### src/rtl/hamming_serial_rx_if.sv
// hamming_serial_rx_if: serial bit stream in, decoded word and status out
interface hamming_serial_rx_if;
   logic       enable;
   logic       frame_start;
   logic       serial_in;
   logic       data_ready;
   logic [7:0] data_out;
   logic       data_valid;
   logic       err_corrected;
   logic       err_uncorr;
   logic [3:0] err_pos;
   logic       overrun;
   modport master (
      output enable, frame_start, serial_in, data_ready,
      input  data_out, data_valid, err_corrected, err_uncorr, err_pos, overrun
   );
   modport slave (
      input  enable, frame_start, serial_in, data_ready,
      output data_out, data_valid, err_corrected, err_uncorr, err_pos, overrun
   );
endinterface

### src/rtl/hamming_serial_rx.sv
// hamming_serial_rx: shifts in a Hamming(12,8) codeword LSB-first, corrects single-bit errors
// and holds the decoded byte with its error flags until the consumer takes it
module hamming_serial_rx (
   input logic                  clk,
   input logic                  rst,
   hamming_serial_rx_if.slave   io_bus
);
   typedef enum logic [1:0] {IDLE, SHIFT, DECODE, VALID} state_t;
   state_t      r_state, w_next;
   logic [3:0]  r_cnt;
   logic [11:0] r_code;
   logic [7:0]  r_data;
   logic        r_valid, r_corr, r_uncorr, r_ovr;
   logic [3:0]  r_pos;
   logic        w_start, w_shift, w_in_range;
   logic [3:0]  w_syn;
   logic [11:0] w_fix;
   assign w_start = io_bus.enable & io_bus.frame_start;
   assign w_shift = (r_state == IDLE && w_start) || (r_state == SHIFT && io_bus.enable && r_cnt != 4'd12);
   // r_code[0] holds position 1 once all twelve bits are in
   always_comb begin
      w_syn = 4'd0;
      for (int i = 0; i < 12; i++) if (r_code[i]) w_syn = w_syn ^ 4'(i + 1);
   end
   assign w_in_range = w_syn != 4'd0 && w_syn <= 4'd12;
   assign w_fix = r_code ^ (w_in_range ? 12'd1 << (w_syn - 4'd1) : 12'd0);
   always_comb begin
      w_next = r_state;
      w_next = (r_state == IDLE && w_start)       ? SHIFT  :
               (r_state == SHIFT && r_cnt == 4'd12) ? DECODE :
               (r_state == DECODE)                  ? VALID  :
               (r_state == VALID && io_bus.data_ready) ? IDLE : r_state;
   end
   always_ff @(posedge clk) begin
      if (!rst) begin
         r_state  <= IDLE;
         r_cnt    <= 4'd0;
         r_code   <= 12'd0;
         r_data   <= 8'd0;
         r_valid  <= 1'b0;
         r_corr   <= 1'b0;
         r_uncorr <= 1'b0;
         r_pos    <= 4'd0;
         r_ovr    <= 1'b0;
      end else begin
         r_state <= w_next;
         if (w_shift) begin
            r_code <= {io_bus.serial_in, r_code[11:1]};
            r_cnt  <= (r_state == IDLE) ? 4'd1 : r_cnt + 4'd1;
         end
         if (r_state == DECODE) begin
            r_data   <= {w_fix[11:8], w_fix[6:4], w_fix[2]};
            r_valid  <= 1'b1;
            r_corr   <= w_in_range;
            r_uncorr <= w_syn >= 4'd13;
            r_pos    <= w_syn;
         end
         if (r_state == VALID && io_bus.data_ready) begin
            r_valid  <= 1'b0;
            r_corr   <= 1'b0;
            r_uncorr <= 1'b0;
            r_pos    <= 4'd0;
         end
         if (r_state == VALID && w_start) r_ovr <= 1'b1;
      end
   end
   assign io_bus.data_out      = r_data;
   assign io_bus.data_valid    = r_valid;
   assign io_bus.err_corrected = r_corr;
   assign io_bus.err_uncorr    = r_uncorr;
   assign io_bus.err_pos       = r_pos;
   assign io_bus.overrun       = r_ovr;
endmodule
### src/flat_wrapper.sv
// flat-port wrapper written by rule: the top's interface ports become plain ports
module hamming_serial_rx_flat 
  (clk, rst, io_bus_enable, io_bus_frame_start, io_bus_serial_in, io_bus_data_ready, io_bus_data_out, io_bus_data_valid, io_bus_err_corrected, io_bus_err_uncorr, io_bus_err_pos, io_bus_overrun);
  hamming_serial_rx_if io_bus_i ();
  input logic clk;
  input logic rst;
  input wire logic [$bits(io_bus_i.enable)-1:0] io_bus_enable;
  input wire logic [$bits(io_bus_i.frame_start)-1:0] io_bus_frame_start;
  input wire logic [$bits(io_bus_i.serial_in)-1:0] io_bus_serial_in;
  input wire logic [$bits(io_bus_i.data_ready)-1:0] io_bus_data_ready;
  output wire logic [$bits(io_bus_i.data_out)-1:0] io_bus_data_out;
  output wire logic [$bits(io_bus_i.data_valid)-1:0] io_bus_data_valid;
  output wire logic [$bits(io_bus_i.err_corrected)-1:0] io_bus_err_corrected;
  output wire logic [$bits(io_bus_i.err_uncorr)-1:0] io_bus_err_uncorr;
  output wire logic [$bits(io_bus_i.err_pos)-1:0] io_bus_err_pos;
  output wire logic [$bits(io_bus_i.overrun)-1:0] io_bus_overrun;
  assign io_bus_i.enable = io_bus_enable;
  assign io_bus_i.frame_start = io_bus_frame_start;
  assign io_bus_i.serial_in = io_bus_serial_in;
  assign io_bus_i.data_ready = io_bus_data_ready;
  assign io_bus_data_out = io_bus_i.data_out;
  assign io_bus_data_valid = io_bus_i.data_valid;
  assign io_bus_err_corrected = io_bus_i.err_corrected;
  assign io_bus_err_uncorr = io_bus_i.err_uncorr;
  assign io_bus_err_pos = io_bus_i.err_pos;
  assign io_bus_overrun = io_bus_i.overrun;
  hamming_serial_rx u_core (.clk(clk), .rst(rst), .io_bus(io_bus_i));
endmodule
### config.mk
export PLATFORM = ihp-sg13g2
export DESIGN_NAME = hamming_serial_rx_flat
export DESIGN_NICKNAME = d
export VERILOG_FILES = /design/src/rtl/hamming_serial_rx_if.sv /design/src/rtl/hamming_serial_rx.sv /design/src/flat_wrapper.sv
export SDC_FILE = /design/constraint.sdc
export NUM_CORES = 1
export LEC_CHECK = 0
export CAP_MARGIN = 20
export CORE_MARGIN = 25
export CORE_UTILIZATION = 50
export DETAILED_ROUTE_END_ITERATION = 8
export DONT_BUFFER_PORTS = 1
export GPL_ROUTABILITY_DRIVEN = 0
export PLACE_DENSITY = 0.68
export SLEW_MARGIN = 10
export SYNTH_ARGS = -nofsm -noshare
export SYNTH_HDL_FRONTEND = slang
export SYNTH_SLANG_ARGS = --single-unit
### constraint.sdc
create_clock -name clk -period 3.55 [get_ports clk]
set_input_delay 0.355 -clock clk [delete_from_list [all_inputs] [get_ports clk]]
set_output_delay 0.355 -clock clk [all_outputs]
set_load 0.05 [all_outputs]
* Word-level counts from Yosys, hierarchy flattened
Cells that the tools add are included.
** Word-level totals
- Register bits after elaboration :: 34
- Memories kept :: 0
- Output and inout bits :: 16
- Word-level logic and storage cells :: 66
- Input bits :: 6
- RAM bits :: 0
- ROM bits :: 0
- Latch bits :: 0
** Cells by class
- Reductions and logical operators :: 14
- Divide/modulo/power cells :: 0
- Multiply operators :: 0
- Bitwise operators :: 14
- $add $sub $neg :: 2
- Equal/unequal tests :: 5
- Multiplexer cells :: 18
- Order comparisons :: 2
- Shift-type cells :: 1
** Operators by type and width (count)
- two-way mux 4 bit :: 6
- two-way mux 12 bit :: 1
- two-way mux 3 bit :: 4
- NOT 2 bit :: 6
- left shift 1 x 4 -> 12 bit, first input constant :: 1
- XOR 12 bit :: 1
- two-way mux 2 bit :: 5
- nonzero test 4 bit :: 2
- logical AND 1 bit :: 7
- NOT 3 bit :: 2
- adder 4 x 1 -> 4 bit, second input constant :: 1
- == test 2 bit, second input constant :: 2
- == test 4 bit, second input constant :: 1
- >= comparator 4 bit, second input constant :: 1
- less-or-equal comparator 4 bit, second input constant :: 1
- != test 4 bit, second input constant :: 1
- OR reduction 2 bit :: 2
- subtractor 4 x 1 -> 4 bit, second input constant :: 1
- NOT 1 bit, first input constant :: 3
- nonzero test 3 bit :: 1
- == test 2 x 1 -> 1 bit, second input constant :: 1
- zero test 2 bit :: 1
- two-way mux 1 bit :: 2
- AND 1 bit :: 1
- 2 further kinds :: 2

* Logic depth before layout (Yosys ltp)
Gate-level depths: netlist of run 1.
- Depth after elaboration :: 24
- Mapped depth :: 8
- Mapped depth without buffers :: 6

* Worst setup path before layout of run 1
OpenSTA, ideal clock, no wires.
- Path kind :: input to register
- Start point :: input port io_bus_enable
- End point :: register u_core.r_code[10]
- Stages on the path :: 6
- Slack :: 2.385 ns
- Library setup time :: 0.117 ns
- Data arrival time :: 1.048 ns
- Cells stage by stage :: inv_1 or4_1 buf_2 buf_2 mux2_2 and2_1
** On the way
- Cells in the longest elaborated chain, start to end :: 3
- Elaborated cells on any way between the ends :: 5
- Classes of those cells :: bitwise (1); reduce/logical (4)
** RTL lines
- start, declared :: line flat_wrapper.sv:7 : input wire logic [$bits(io_bus_i.enable)-1:0] io_bus_enable;
- AND 1 bit / logical AND 1 bit (equally long branches) :: line hamming_serial_rx.sv:18, hamming_serial_rx.sv:19
- logical AND 1 bit :: line hamming_serial_rx.sv:19 : assign w_shift = (r_state == IDLE && w_start) || (r_state == SHIFT && io_bus.enable && r_cnt != 4'd12);
- logical OR 1 bit * :: line hamming_serial_rx.sv:19
- end signal, assigned :: line hamming_serial_rx.sv:48 : r_code <= {io_bus.serial_in, r_code[11:1]};
- end, declared :: line hamming_serial_rx.sv:11 : logic [11:0] r_code;
Every way passes the cells marked *; elsewhere a longest branch is shown, timed or not.
A chain may end at the register's enable or synchronous reset.

* Worst setup path after layout of run 1
- Start point :: register u_core.r_state[0]
- End point :: register u_core.r_code[10]
** On the way
- Cells in the longest elaborated chain, start to end :: 4
- Elaborated cells on any way between the ends :: 6
- Classes of those cells :: eq/ne (1); reduce/logical (5)
** RTL lines
- start, declared :: line hamming_serial_rx.sv:9 : state_t r_state, w_next;
- start signal, assigned :: line hamming_serial_rx.sv:46 : r_state <= w_next;
- == test 2 x 1 -> 1 bit :: line hamming_serial_rx.sv:19
- logical AND 1 bit (2 in series) :: line hamming_serial_rx.sv:19
- logical OR 1 bit * :: line hamming_serial_rx.sv:19
Marked as above.

==> results of run 1 <==
[logic make-up after synthesis]
logic type	synth area share, %
AO/OA/AOI/OAI	7.67
XOR/XNOR	13.7
buffers and inverters	4.03
flip-flops	50.6
multiplexers	7.28
other	0.221
AND/OR/NAND/NOR	16.5
[per-layer routing]
layer	up-vias	track usage [%]	share of wire (%)
Metal2	558	11.5	58
Metal5	-	0	0
Metal1	706	-	-
Metal4	0	0	2.0
Metal3	20	5.80	40
[path summary, 6_finish.rpt]
check                 endpoint  cells past startpoint  slack [ns]
max reg2reg  u_core.r_code[10]                      7        2.06
min           u_core.r_code[5]                      1        0.22
max          u_core.r_code[10]                      7        2.06
min reg2reg    u_core.r_cnt[3]                      2        0.33
[registers in the layout (all words and copies together), names as in the netlist]
register and count:
u_core.io_bus.err_pos 4, u_core.io_bus.data_valid 1, u_core.io_bus.err_corrected 1, u_core.r_code 12, u_core.io_bus.data_out 8, u_core.io_bus.overrun 1
u_core.r_cnt 4, u_core.io_bus.err_uncorr 1, u_core.r_state 2
[where the power goes]
group / switching (mW) / internal [mW] / total (mW)
sequential: 0.00288 / 0.521 / 0.524
clock: 0.0901 / 0.0977 / 0.188
combinational: 0.0175 / 0.0115 / 0.0290
total: 0.110 / 0.630 / 0.741
[through the flow]
stage          std cells  hold slack (ns)  util, %  total power [mW]  cell area [um^2]
2_1_floorplan        217            0.299        -             0.558              3530
3_3_place_gp         214            0.313     54.5             0.557              3490
6_report             229            0.219     57.0             0.741              3650
4_1_cts              229            0.225     57.0             0.746              3650
3_5_place_dp         214            0.314     54.5             0.558              3490
5_1_grt              229            0.209     57.0             0.768              3650
[layout make-up]
class	instances	area, um^2	share of cell area, %
Sequential cell	34	1670	45.6
Multi-Input combinational cell	132	1480	40.7
Tie cell	34	247	6.76
Clock buffer	9	131	3.58
Timing Repair Buffer	7	50.8	1.39
Inverter	7	38.1	1.04
Clock inverter	6	32.7	0.895
[cell usage in the layout, fill, tap and decap left out, drive strengths merged]
cell type	n
buf	16
nand3	3
inv	13
mux2	13
xor2	7
a221oi	2
and2	13
dfrbpq	34
a22oi	1
nor3	5
tiehi	34
a21oi	13
nand4	6
o21ai	9
xnor2	24
a21o	1
nand2	13
nor2	13
nor4	6
nor2b	1
or4	1
nand2b	1
==> summary.md, run 1 <==
| Metric | Value |
|---|---|
| Status | finished, final reports clean |
| Fraction of layout cells with a size suffix above 1 | 4.80% |
| WL Metal2 | 2840 um |
| WL Metal4 | 99 um |
| Fillers | 348 |
| Number of I/O pins | 22 |
| Peak supply drop | 1.60 mV |
| Fin. Hold Viols | 0 |
| CP required | 3.67 ns |
| Iteration-0 DRC Markers | 47 |
| Vias per cell | 5.61 |
| Worst-Margin Slew | 0.250 ns |
| Remaining Overflow, GRT | 0 |
| Pin count of the biggest net entering global routing | 26 |
| Worst Path Arrival | 1.61 ns |
| Final worst slack | 2.06 ns |
| Leak Pwr | 185 nW |
| Most used cell, CP | buf_1 |
| Worst path bufs/invs | 3 |
| Cts repair resizes | 0 |
| Slew Viols, Final | 0 |
| Synthesized flop and latch total | 34 |
| Sequential cell area fraction in the yosys report | 50.6% |
| Area Overhead vs Synth | 10.9% |
| PortBufs | 0 |
| Pwr dens | 203 nW/um^2 |
| CTS tree | built |
| # DRC | 0 |
| Yosys warnings | 1 |
| Crit end category | register |
| Crit path max fanout | 8 |
| Antenna-violating nets left | 0 |
| Slew HR | roughly nine tenths |
| Die Y | 131 um |
| Clock slew at reported path FFs | 0.04 ns |
| Fin Setup TNS | 0 ns |
| Synthesized cell area | 3290 um^2 |
| Setup bufs post-CTS | 0 |
| Final WL | 4880 um |
| Cell Chain, Critical Path | inv_1, nor4_1, or4_1, buf_1, buf_1, mux2_2, and2_1 |
| First-pass GRT wire length | 8030 um |
| Nets@finish | 231 |
| Clock latency on the worst-skew pair | 0.23 ns |
| Maxcap violations | 0 |
| Initial antenna violation count | 0 |
| Min cycle time layout | 1.49 ns |
| CP startpoint kind | register |
| RSZ-0062 raised after global routing | false |
| Initial Utilization | 51.4% |
| Worst hold path startpoint | rst |
| Cells after synthesis | 184 |
| Post-DP HPWL | 3750 um |
| Fin crit share | 42.1% |
| Diode count | 0 |
| Row count | 21 |
| DR pass1 iterations | 4 |
| Top cell type's share of synthesized area | slightly above 50% |
| Post-synthesis cell type count | 25 |
| Skew final | 0.00683 ns |
| Dpl ws | roughly 2.1 ns |
| Top post-synthesis cells by count | dfrbpq_1 (34), xnor2_1 (24) |
| # setup viols final | 0 |
| Hold Path Class | in2reg |
| Ys flop type | dfrbpq_1 |
| CP max stage cell | dfrbpq_1 |
| # Taps | 0 |
| Top-count cell post-synth | dfrbpq_1 |
| Wirelength per Cell | 21.3 um |
| Setup Crit Path Kind | reg2reg |
| Syn avg cell area | 17.9 um^2 |
| Die width | 131 um |
| Via count | about 1,300 |
| Worst r2r src | u_core.r_state[0] |
| CTS buffer count | 9 |
| Overall Global Routing Usage | 4.16% |
| Origin of the worst setup path | u_core.r_state[0] |
| Clk root buf | buf_4 |
| Crit-path max cell delay | between 0.2 and 0.3 ns |
| Family with the most delay on the worst path | buffers and inverters |
| CTS H-tree depth | 3 |
| Max-fanout violation count | 0 |
| Main area contributors after synthesis | dfrbpq_1 (51%), xnor2_1 (11%), mux2_1 (6.1%) |
| Die footprint | between 15,000 and 20,000 um^2 |
| CTS Sinks | 34 |
| Worst-case clock buffer depth | 2 |
| Core area | 6400 um^2 |
| Metal3 wire length | 1940 um |
| Synth area leader | dfrbpq_1 |
| Fmax | 0.669 GHz |
| Hold Buf Count CTS | 0 |
| Number of global-route vias before repair | between 1,000 and 1,500 |
No activity file was read; power rests on OpenSTA's default activity.
==> run 2: changes to the inputs <==
--- a/config.mk
+++ b/config.mk
@@ -5,13 +5,14 @@
 export SDC_FILE = /design/constraint.sdc
 export NUM_CORES = 1
 export LEC_CHECK = 0
+export ABC_AREA = 1
 export CAP_MARGIN = 20
 export CORE_MARGIN = 25
 export CORE_UTILIZATION = 50
 export DETAILED_ROUTE_END_ITERATION = 8
 export DONT_BUFFER_PORTS = 1
 export GPL_ROUTABILITY_DRIVEN = 0
-export PLACE_DENSITY = 0.68
+export PLACE_DENSITY = 0.7
 export SLEW_MARGIN = 10
 export SYNTH_ARGS = -nofsm -noshare
 export SYNTH_HDL_FRONTEND = slang
==> constraint.sdc (replaced) <==
create_clock -name clk -period 1.25 [get_ports clk]
set_input_delay 0.125 -clock clk [delete_from_list [all_inputs] [get_ports clk]]
set_output_delay 0.125 -clock clk [all_outputs]
set_load 0.05 [all_outputs]
==> summary.md, run 2 <==
| Metric | Value |
|---|---|
| Diode count | 0 (unchanged) |
| Vias per cell | 5.42 (was 5.61) |
| Largest Register | u_core.r_code (unchanged) |
| Ys flop type | dfrbpq_1 (unchanged) |
| Synth area leader | dfrbpq_1 (unchanged) |
| Antenna-violating nets left | 0 (unchanged) |
| Worst-Margin Slew | 0.270 ns (was 0.250 ns) |
| Hold Crit Endpoint | u_core.r_cnt[3] (was u_core.r_code[5]) |
| First-pass GRT wire length | 9950 um (was 8030 um) |
| Sequential cell area fraction in the yosys report | 46.5% (was 50.6%) |
| Initial Utilization | 51.3% (was 51.4%) |
| Die width | 135 um (was 131 um) |
| Area Overhead vs Synth | 16.6% (was 10.9%) |
| Die footprint | 18,100 um^2 (was 17,200 um^2) |
| Yosys warnings | 1 (unchanged) |
| CTS H-tree depth | 3 (unchanged) |
| Worst path bufs/invs | 1 (was 3) |
| Reg area | 1680 um^2 (was 1670 um^2) |
| CTS Sinks | 34 (unchanged) |
| Peak supply drop | 5.77 mV (was 1.60 mV) |
| # DRC | 0 (unchanged) |
| Worst hold path startpoint | rst (unchanged) |
| CP startpoint kind | register (unchanged) |
| Crit-path max cell delay | 0.24 ns (was 0.26 ns) |
| Number of I/O pins | 22 (unchanged) |
| Cell Chain, Critical Path | xnor2_1, xnor2_1, nand2_1, nand2_2, buf_1, nand2_1, nand2_1, nand3_1, a21oi_1 (was inv_1, nor4_1, or4_1, buf_1, buf_1, mux2_2, and2_1) |
| Leak Pwr | 191 nW (was 185 nW) |
| Remaining Overflow, GRT | 0 (unchanged) |
| CTS buffer count | 9 (unchanged) |
| Fin crit share | 94.1% (was 42.1%) |
| Critical R2R Capture | u_core.io_bus.err_corrected (was u_core.r_code[10]) |
| Post-synthesis cell type count | 21 (was 25) |
| Core area | 6990 um^2 (was 6400 um^2) |
| Top cell type's share of synthesized area | 46.5% (was 50.6%) |
| Reg2Reg Setup Slack | 0.07 ns (was 2.06 ns) |
| Largest register FFs | 12 (unchanged) |
| Fin. Hold Viols | 0 (unchanged) |
| Multi-input logic area | 1690 um^2 (was 1480 um^2) |
| Worst Path Arrival | 1.28 ns (was 1.61 ns) |
| Post-DP HPWL | 4720 um (was 3750 um) |
| Final WL | 6380 um (was 4880 um) |
| CP max stage cell | dfrbpq_2 (was dfrbpq_1) |
| Slew HR | 89.2% (was 90.0%) |
| Fraction of layout cells with a size suffix above 1 | 15.3% (was 4.80%) |
| DR pass1 iterations | 4 (unchanged) |
| Main area contributors after synthesis | dfrbpq_1 (46%), nand2_1 (12%), a21oi_1 (8.6%) (was dfrbpq_1 (51%), xnor2_1 (11%), mux2_1 (6.1%)) |
| Pwr dens | 623 nW/um^2 (was 203 nW/um^2) |
| Reg2Reg Depth | 9 (was 7) |
| Max-fanout violation count | 0 (unchanged) |
| Row count | 22 (was 21) |
| Most common cell after layout, fill and taps aside | nand2_1 |
| CTS tree | built (unchanged) |
| Clock slew at reported path FFs | 0.04 ns (about the same) |
| Final hold slack | 0.0339 ns (was 0.219 ns) |
| Origin of the worst setup path | u_core.r_code[10] (was u_core.r_state[0]) |
| Family with the most delay on the worst path | simple AND/OR/NAND/NOR gates (was buffers and inverters) |
| Nets@finish | 322 (was 231) |
| # setup viols final | 0 (unchanged) |
| Worst-case clock buffer depth | 2 (unchanged) |
| Most frequent cells in the layout | nand2_1 (54), a21oi_1 (34), tiehi (34) (was dfrbpq_1 (34), tiehi (34), xnor2_1 (24)) |
| Skew final | 0.00553 ns (was 0.00683 ns) |
| Hold-critical path depth | 2 (was 1) |
| Overall Global Routing Usage | 5.02% (was 4.16%) |
| Clock latency on the worst-skew pair | 0.23 ns (about the same) |
| Crit end category | register (unchanged) |
| Crit path max fanout | 7 (was 8) |
| DP Area | 3830 um^2 (was 3490 um^2) |
| Synthesized flop and latch total | 34 (unchanged) |
| Top post-synthesis cells by count | nand2_1 (57), a21oi_1 (34), dfrbpq_1 (34) (was dfrbpq_1 (34), xnor2_1 (24)) |
| Status | finished, final reports clean (unchanged) |
| Syn avg cell area | 14.1 um^2 (was 17.9 um^2) |
| Via count | 1,733 (was 1,284) |
| Pin count of the biggest net entering global routing | 11 (was 26) |
| Slew Viols, Final | 0 (unchanged) |
| Number of global-route vias before repair | 1,697 (was 1,310) |
| Initial antenna violation count | 0 (unchanged) |
| CP required | 1.35 ns (was 3.67 ns) |
| Fmax | 0.850 GHz (was 0.669 GHz) |
| Min cycle time layout | 1.18 ns (was 1.49 ns) |
| # Taps | 0 (unchanged) |
| Fin area | 4180 um^2 (was 3650 um^2) |
| Hold Path Class | in2reg (unchanged) |
| PortBufs | 0 (unchanged) |
| Iteration-0 DRC Markers | 125 (was 47) |
| Setup Crit Path Kind | reg2reg (unchanged) |
| Clk root buf | buf_4 (unchanged) |
| Cells after synthesis | 255 (was 184) |
| Fillers | 391 (was 348) |
| Die Y | 135 um (was 131 um) |
| RSZ-0062 raised after global routing | true (was false) |
| Worst r2r src | u_core.r_code[10] (was u_core.r_state[0]) |
| Wirelength per Cell | 19.9 um (was 21.3 um) |
| Top-count cell post-synth | nand2_1 (was dfrbpq_1) |
| Maxcap violations | 0 (unchanged) |
| Synthesized cell area | 3590 um^2 (was 3290 um^2) |
| Most used cell, CP | nand2_1 (was buf_1) |
==> run 2: per-stage QoR <==
step                setup TNS, ns  total power, mW  std cells  setup WS (ns)  utilization, %
floorplan                       0             1.93        288          0.241               -
global placement                0             2.00        291         0.0496            54.8
detailed placement              0             2.01        291         0.0320            54.8
CTS                             0             2.58        310         0.0179            58.1
global route              -0.0203             2.74        320        -0.0187            59.8
finish                          0             2.60        320         0.0732            59.8
==> run 2: layer usage <==
metal | share of wire, % | wire (um) | GRT usage [%]
Metal5 | 0 | 0 | 0
Metal4 | 2.4 | 150 | 0
Metal3 | 40 | 2580 | 7.51
Metal2 | 57 | 3650 | 13.2
==> run 2: worst max-delay path by stage <==
stage / to / slack (ns) / depth (start not counted)
CTS: u_core.io_bus.data_out[3] / 0.02 / 9
global route: u_core.io_bus.data_out[3] / -0.02 / 9
detailed placement: u_core.io_bus.data_out[3] / 0.03 / 9
global placement: u_core.io_bus.data_out[3] / 0.05 / 9
finish: u_core.io_bus.err_corrected / 0.07 / 9
floorplan: u_core.io_bus.data_out[7] / 0.24 / 9
==> run 2: kinds of logic after synthesis <==
logic type / after synthesis / share of synthesized area [%]
buffers and inverters: 33 / 6.48
other: 1 / 0.202
XOR/XNOR: 11 / 4.45
AO/OA/AOI/OAI: 60 / 15.2
flip-flops: 34 / 46.5
AND/OR/NAND/NOR: 116 / 27.2
==> run 2: power by group <==
| part | internal, mW | switching [mW] | total [mW] |
|---|---|---|---|
| combinational | 0.168 | 0.319 | 0.487 |
| clock | 0.278 | 0.275 | 0.553 |
| sequential | 1.53 | 0.0373 | 1.56 |
| total | 1.97 | 0.632 | 2.60 |
==> run 2: area by class of cell <==
class	instances	share of cell area, %
multi-input combinational	187	40.5
sequential	34	40.1
tie	34	5.90
timing repair buffer	24	5.69
inverter	26	3.91
clock buffer	9	3.13
clock inverter	6	0.781
==> run 2: worst register-to-register path: stages (launching register included) <==
cell,delay (ns)
dfrbpq_2,0.24
xnor2_1,0.17
xnor2_1,0.13
nand2_1,0.08
nand2_2,0.07
buf_1,0.10
nand2_1,0.06
nand2_1,0.05
nand3_1,0.09
a21oi_1,0.07
==> run 2: repair_timing <==
action / CTS / global route
gates resized for setup: 0 / 10
endpoints found under the setup margin: 0 / 9
hold buffers: 4 / 3
setup buffers: 0 / 6
endpoints found under the hold margin: 10 / 2
==> run 3: changes to the inputs <==
--- a/config.mk
+++ b/config.mk
@@ -5,7 +5,6 @@
 export SDC_FILE = /design/constraint.sdc
 export NUM_CORES = 1
 export LEC_CHECK = 0
-export ABC_AREA = 1
 export CAP_MARGIN = 20
 export CORE_MARGIN = 25
 export CORE_UTILIZATION = 50
==> summary.md, run 3 (same netlist as run 1, synthesis figures left out) <==
| Metric | Value |
|---|---|
| Status | complete, but fails checks (was finished, final reports clean) |
| Failing checks | setup timing |
| First-pass GRT wire length | 8910 um (was 9950 um) |
| Via count | 1,480 (was 1,733) |
| Pin count of the biggest net entering global routing | 10 (was 11) |
| Clk root buf | buf_4 (unchanged) |
| Fin crit share | 105% (was 94.1%) |
| Clock latency on the worst-skew pair | 0.22 ns (was 0.23 ns) |
| Fin. Hold Viols | 0 (unchanged) |
| PortBufs | 0 (unchanged) |
| Maxcap violations | 0 (unchanged) |
| Final hold slack | 0.0252 ns (was 0.0339 ns) |
| Max-fanout violation count | 0 (unchanged) |
| Number of global-route vias before repair | 1,442 (was 1,697) |
| Cell Chain, Critical Path | xnor2_1, xnor2_1, xnor2_1, buf_1, nor4_2, xnor2_1, a21oi_1 (was xnor2_1, xnor2_1, nand2_1, nand2_2, buf_1, nand2_1, nand2_1, nand3_1, a21oi_1) |
| Peak supply drop | 3.23 mV (was 5.77 mV) |
| Fin Setup TNS | -0.328 ns (was 0 ns) |
| Overall Global Routing Usage | 4.60% (was 5.02%) |
| Reg area | 1680 um^2 (about the same) |
| Die width | 131 um (was 135 um) |
| Fillers | 319 (was 391) |
| Most frequent cells in the layout | tiehi (34), buf_1 (31), dfrbpq_1 (28) (was nand2_1 (54), a21oi_1 (34), tiehi (34)) |
| CTS buffer count | 9 (unchanged) |
| DP Area | 3620 um^2 (was 3830 um^2) |
| Core area | 6400 um^2 (was 6990 um^2) |
| Family with the most delay on the worst path | XOR/XNOR gates (was simple AND/OR/NAND/NOR gates) |
| Slew HR | 88.5% (was 89.2%) |
| Worst path bufs/invs | 1 (unchanged) |
| Number of I/O pins | 22 (unchanged) |
| # DRC | 0 (unchanged) |
| Pwr dens | 529 nW/um^2 (was 623 nW/um^2) |
| CP max stage cell | xnor2_1 (was dfrbpq_2) |
| Wirelength per Cell | 21.4 um (was 19.9 um) |
| Initial Utilization | 51.4% (was 51.3%) |
| DR pass1 iterations | 4 (unchanged) |
| CTS H-tree depth | 3 (unchanged) |
| Diode count | 0 (unchanged) |
| Worst Path Arrival | 1.40 ns (was 1.28 ns) |
| Nets@finish | 271 (was 322) |
| RSZ-0062 raised after global routing | true (unchanged) |
| Die footprint | 17,200 um^2 (was 18,100 um^2) |
| Row count | 21 (was 22) |
| Setup Crit Path Kind | reg2reg (unchanged) |
| # setup viols final | 9 (was 0) |
| Final WL | 5770 um (was 6380 um) |
| Antenna-violating nets left | 0 (unchanged) |
| Multi-input logic area | 1540 um^2 (was 1690 um^2) |
| Post-DP HPWL | 3870 um (was 4720 um) |
| Initial antenna violation count | 0 (unchanged) |
| Largest Register | u_core.r_code (unchanged) |
| Worst-Margin Slew | 0.288 ns (was 0.270 ns) |
| Most used cell, CP | xnor2_1 (was nand2_1) |
| Iteration-0 DRC Markers | 85 (was 125) |
| Die Y | 131 um (was 135 um) |
| Fmax | 0.763 GHz (was 0.850 GHz) |
| Largest register FFs | 12 (unchanged) |
| Crit end category | register (unchanged) |
| Worst-case clock buffer depth | 2 (unchanged) |
| Slew Viols, Final | 0 (unchanged) |
| Area Overhead vs Synth | 24.0% (was 16.6%) |
| Fraction of layout cells with a size suffix above 1 | 13.4% (was 15.3%) |
| Leak Pwr | 165 nW (was 191 nW) |
| Crit-path max cell delay | 0.20 ns (was 0.24 ns) |
| Crit path max fanout | 5 (was 7) |
| Skew final | 0.00354 ns (was 0.00553 ns) |
| Final worst slack | -0.0607 ns (was 0.0732 ns) |
| CP startpoint kind | register (unchanged) |
| Clock slew at reported path FFs | 0.04 ns (about the same) |
| CTS tree | built (unchanged) |
| # Taps | 0 (unchanged) |
| Most common cell after layout, fill and taps aside | tiehi (was nand2_1) |
| Vias per cell | 5.50 (was 5.42) |
| Hold Path Class | in2reg (unchanged) |
| CTS Sinks | 34 (unchanged) |
| Min cycle time layout | 1.31 ns (was 1.18 ns) |
| CP required | 1.34 ns (was 1.35 ns) |
| Fin area | 4080 um^2 (was 4180 um^2) |
| Remaining Overflow, GRT | 0 (unchanged) |
-- run 3: cell count changes in the layout (fill, tap and decap cells not counted), sizes merged, moves of 17 or more --
| cell | change |
|---|---|
| buf | +26 |
| xnor2 | +17 |
| nand3 | -18 |
| o21ai | -17 |
| a21oi | -21 |
| nand2 | -58 |
| inv | -19 |
-- run 3: metrics by stage --
stage,utilization (%),setup WS [ns],std cells,total power [mW]
after detailed placement,56.5,-0.0788,229,1.59
after global routing,63.7,-0.201,269,2.23
after global placement,56.5,-0.00862,229,1.59
after floorplan,-,0.0859,217,1.58
final,63.7,-0.0607,269,2.16
after CTS,61.5,-0.0453,256,2.15
-- run 3: cell type report --
| class | instances | share of cell area, % |
|---|---|---|
| flip-flops and latches | 34 | 41.1 |
| multi-input cells | 132 | 37.8 |
| repair buffers | 47 | 10.1 |
| tie cells | 34 | 6.05 |
| clock buffers | 9 | 3.20 |
| inverters | 7 | 0.934 |
| clock inverters | 6 | 0.800 |
-- run 3: metal layers --
metal,wire [um],up-vias,global-route usage [%]
Metal5,0,-,0
Metal4,199,0,0.133
Metal3,2330,37,6.71
Metal2,3240,664,12.2
Metal1,-,779,-
-- run 3: report_power, final --
group	internal [mW]	total [mW]	switching (mW)
sequential	1.48	1.49	0.00511
clock	0.278	0.538	0.260
combinational	0.0598	0.134	0.0739
-- run 3: final timing paths --
check                              endpoint        startpoint  slack, ns  cells after the start
setup / recovery  u_core.io_bus.data_out[0]  u_core.r_code[9]      -0.06                      7
hold / removal              u_core.r_cnt[1]               rst       0.03                      2
setup reg to reg  u_core.io_bus.data_out[0]  u_core.r_code[9]      -0.06                      7
hold reg to reg             u_core.r_cnt[3]   u_core.r_cnt[3]       0.34                      2
-- run 3: timing repair --
item	in CTS	in global routing
endpoints found under the setup margin	9	14
hold endpoints to repair	2	0
setup buffers	8	17
hold buffers	4	0
gates resized for setup	5	12
pin swaps	9	27
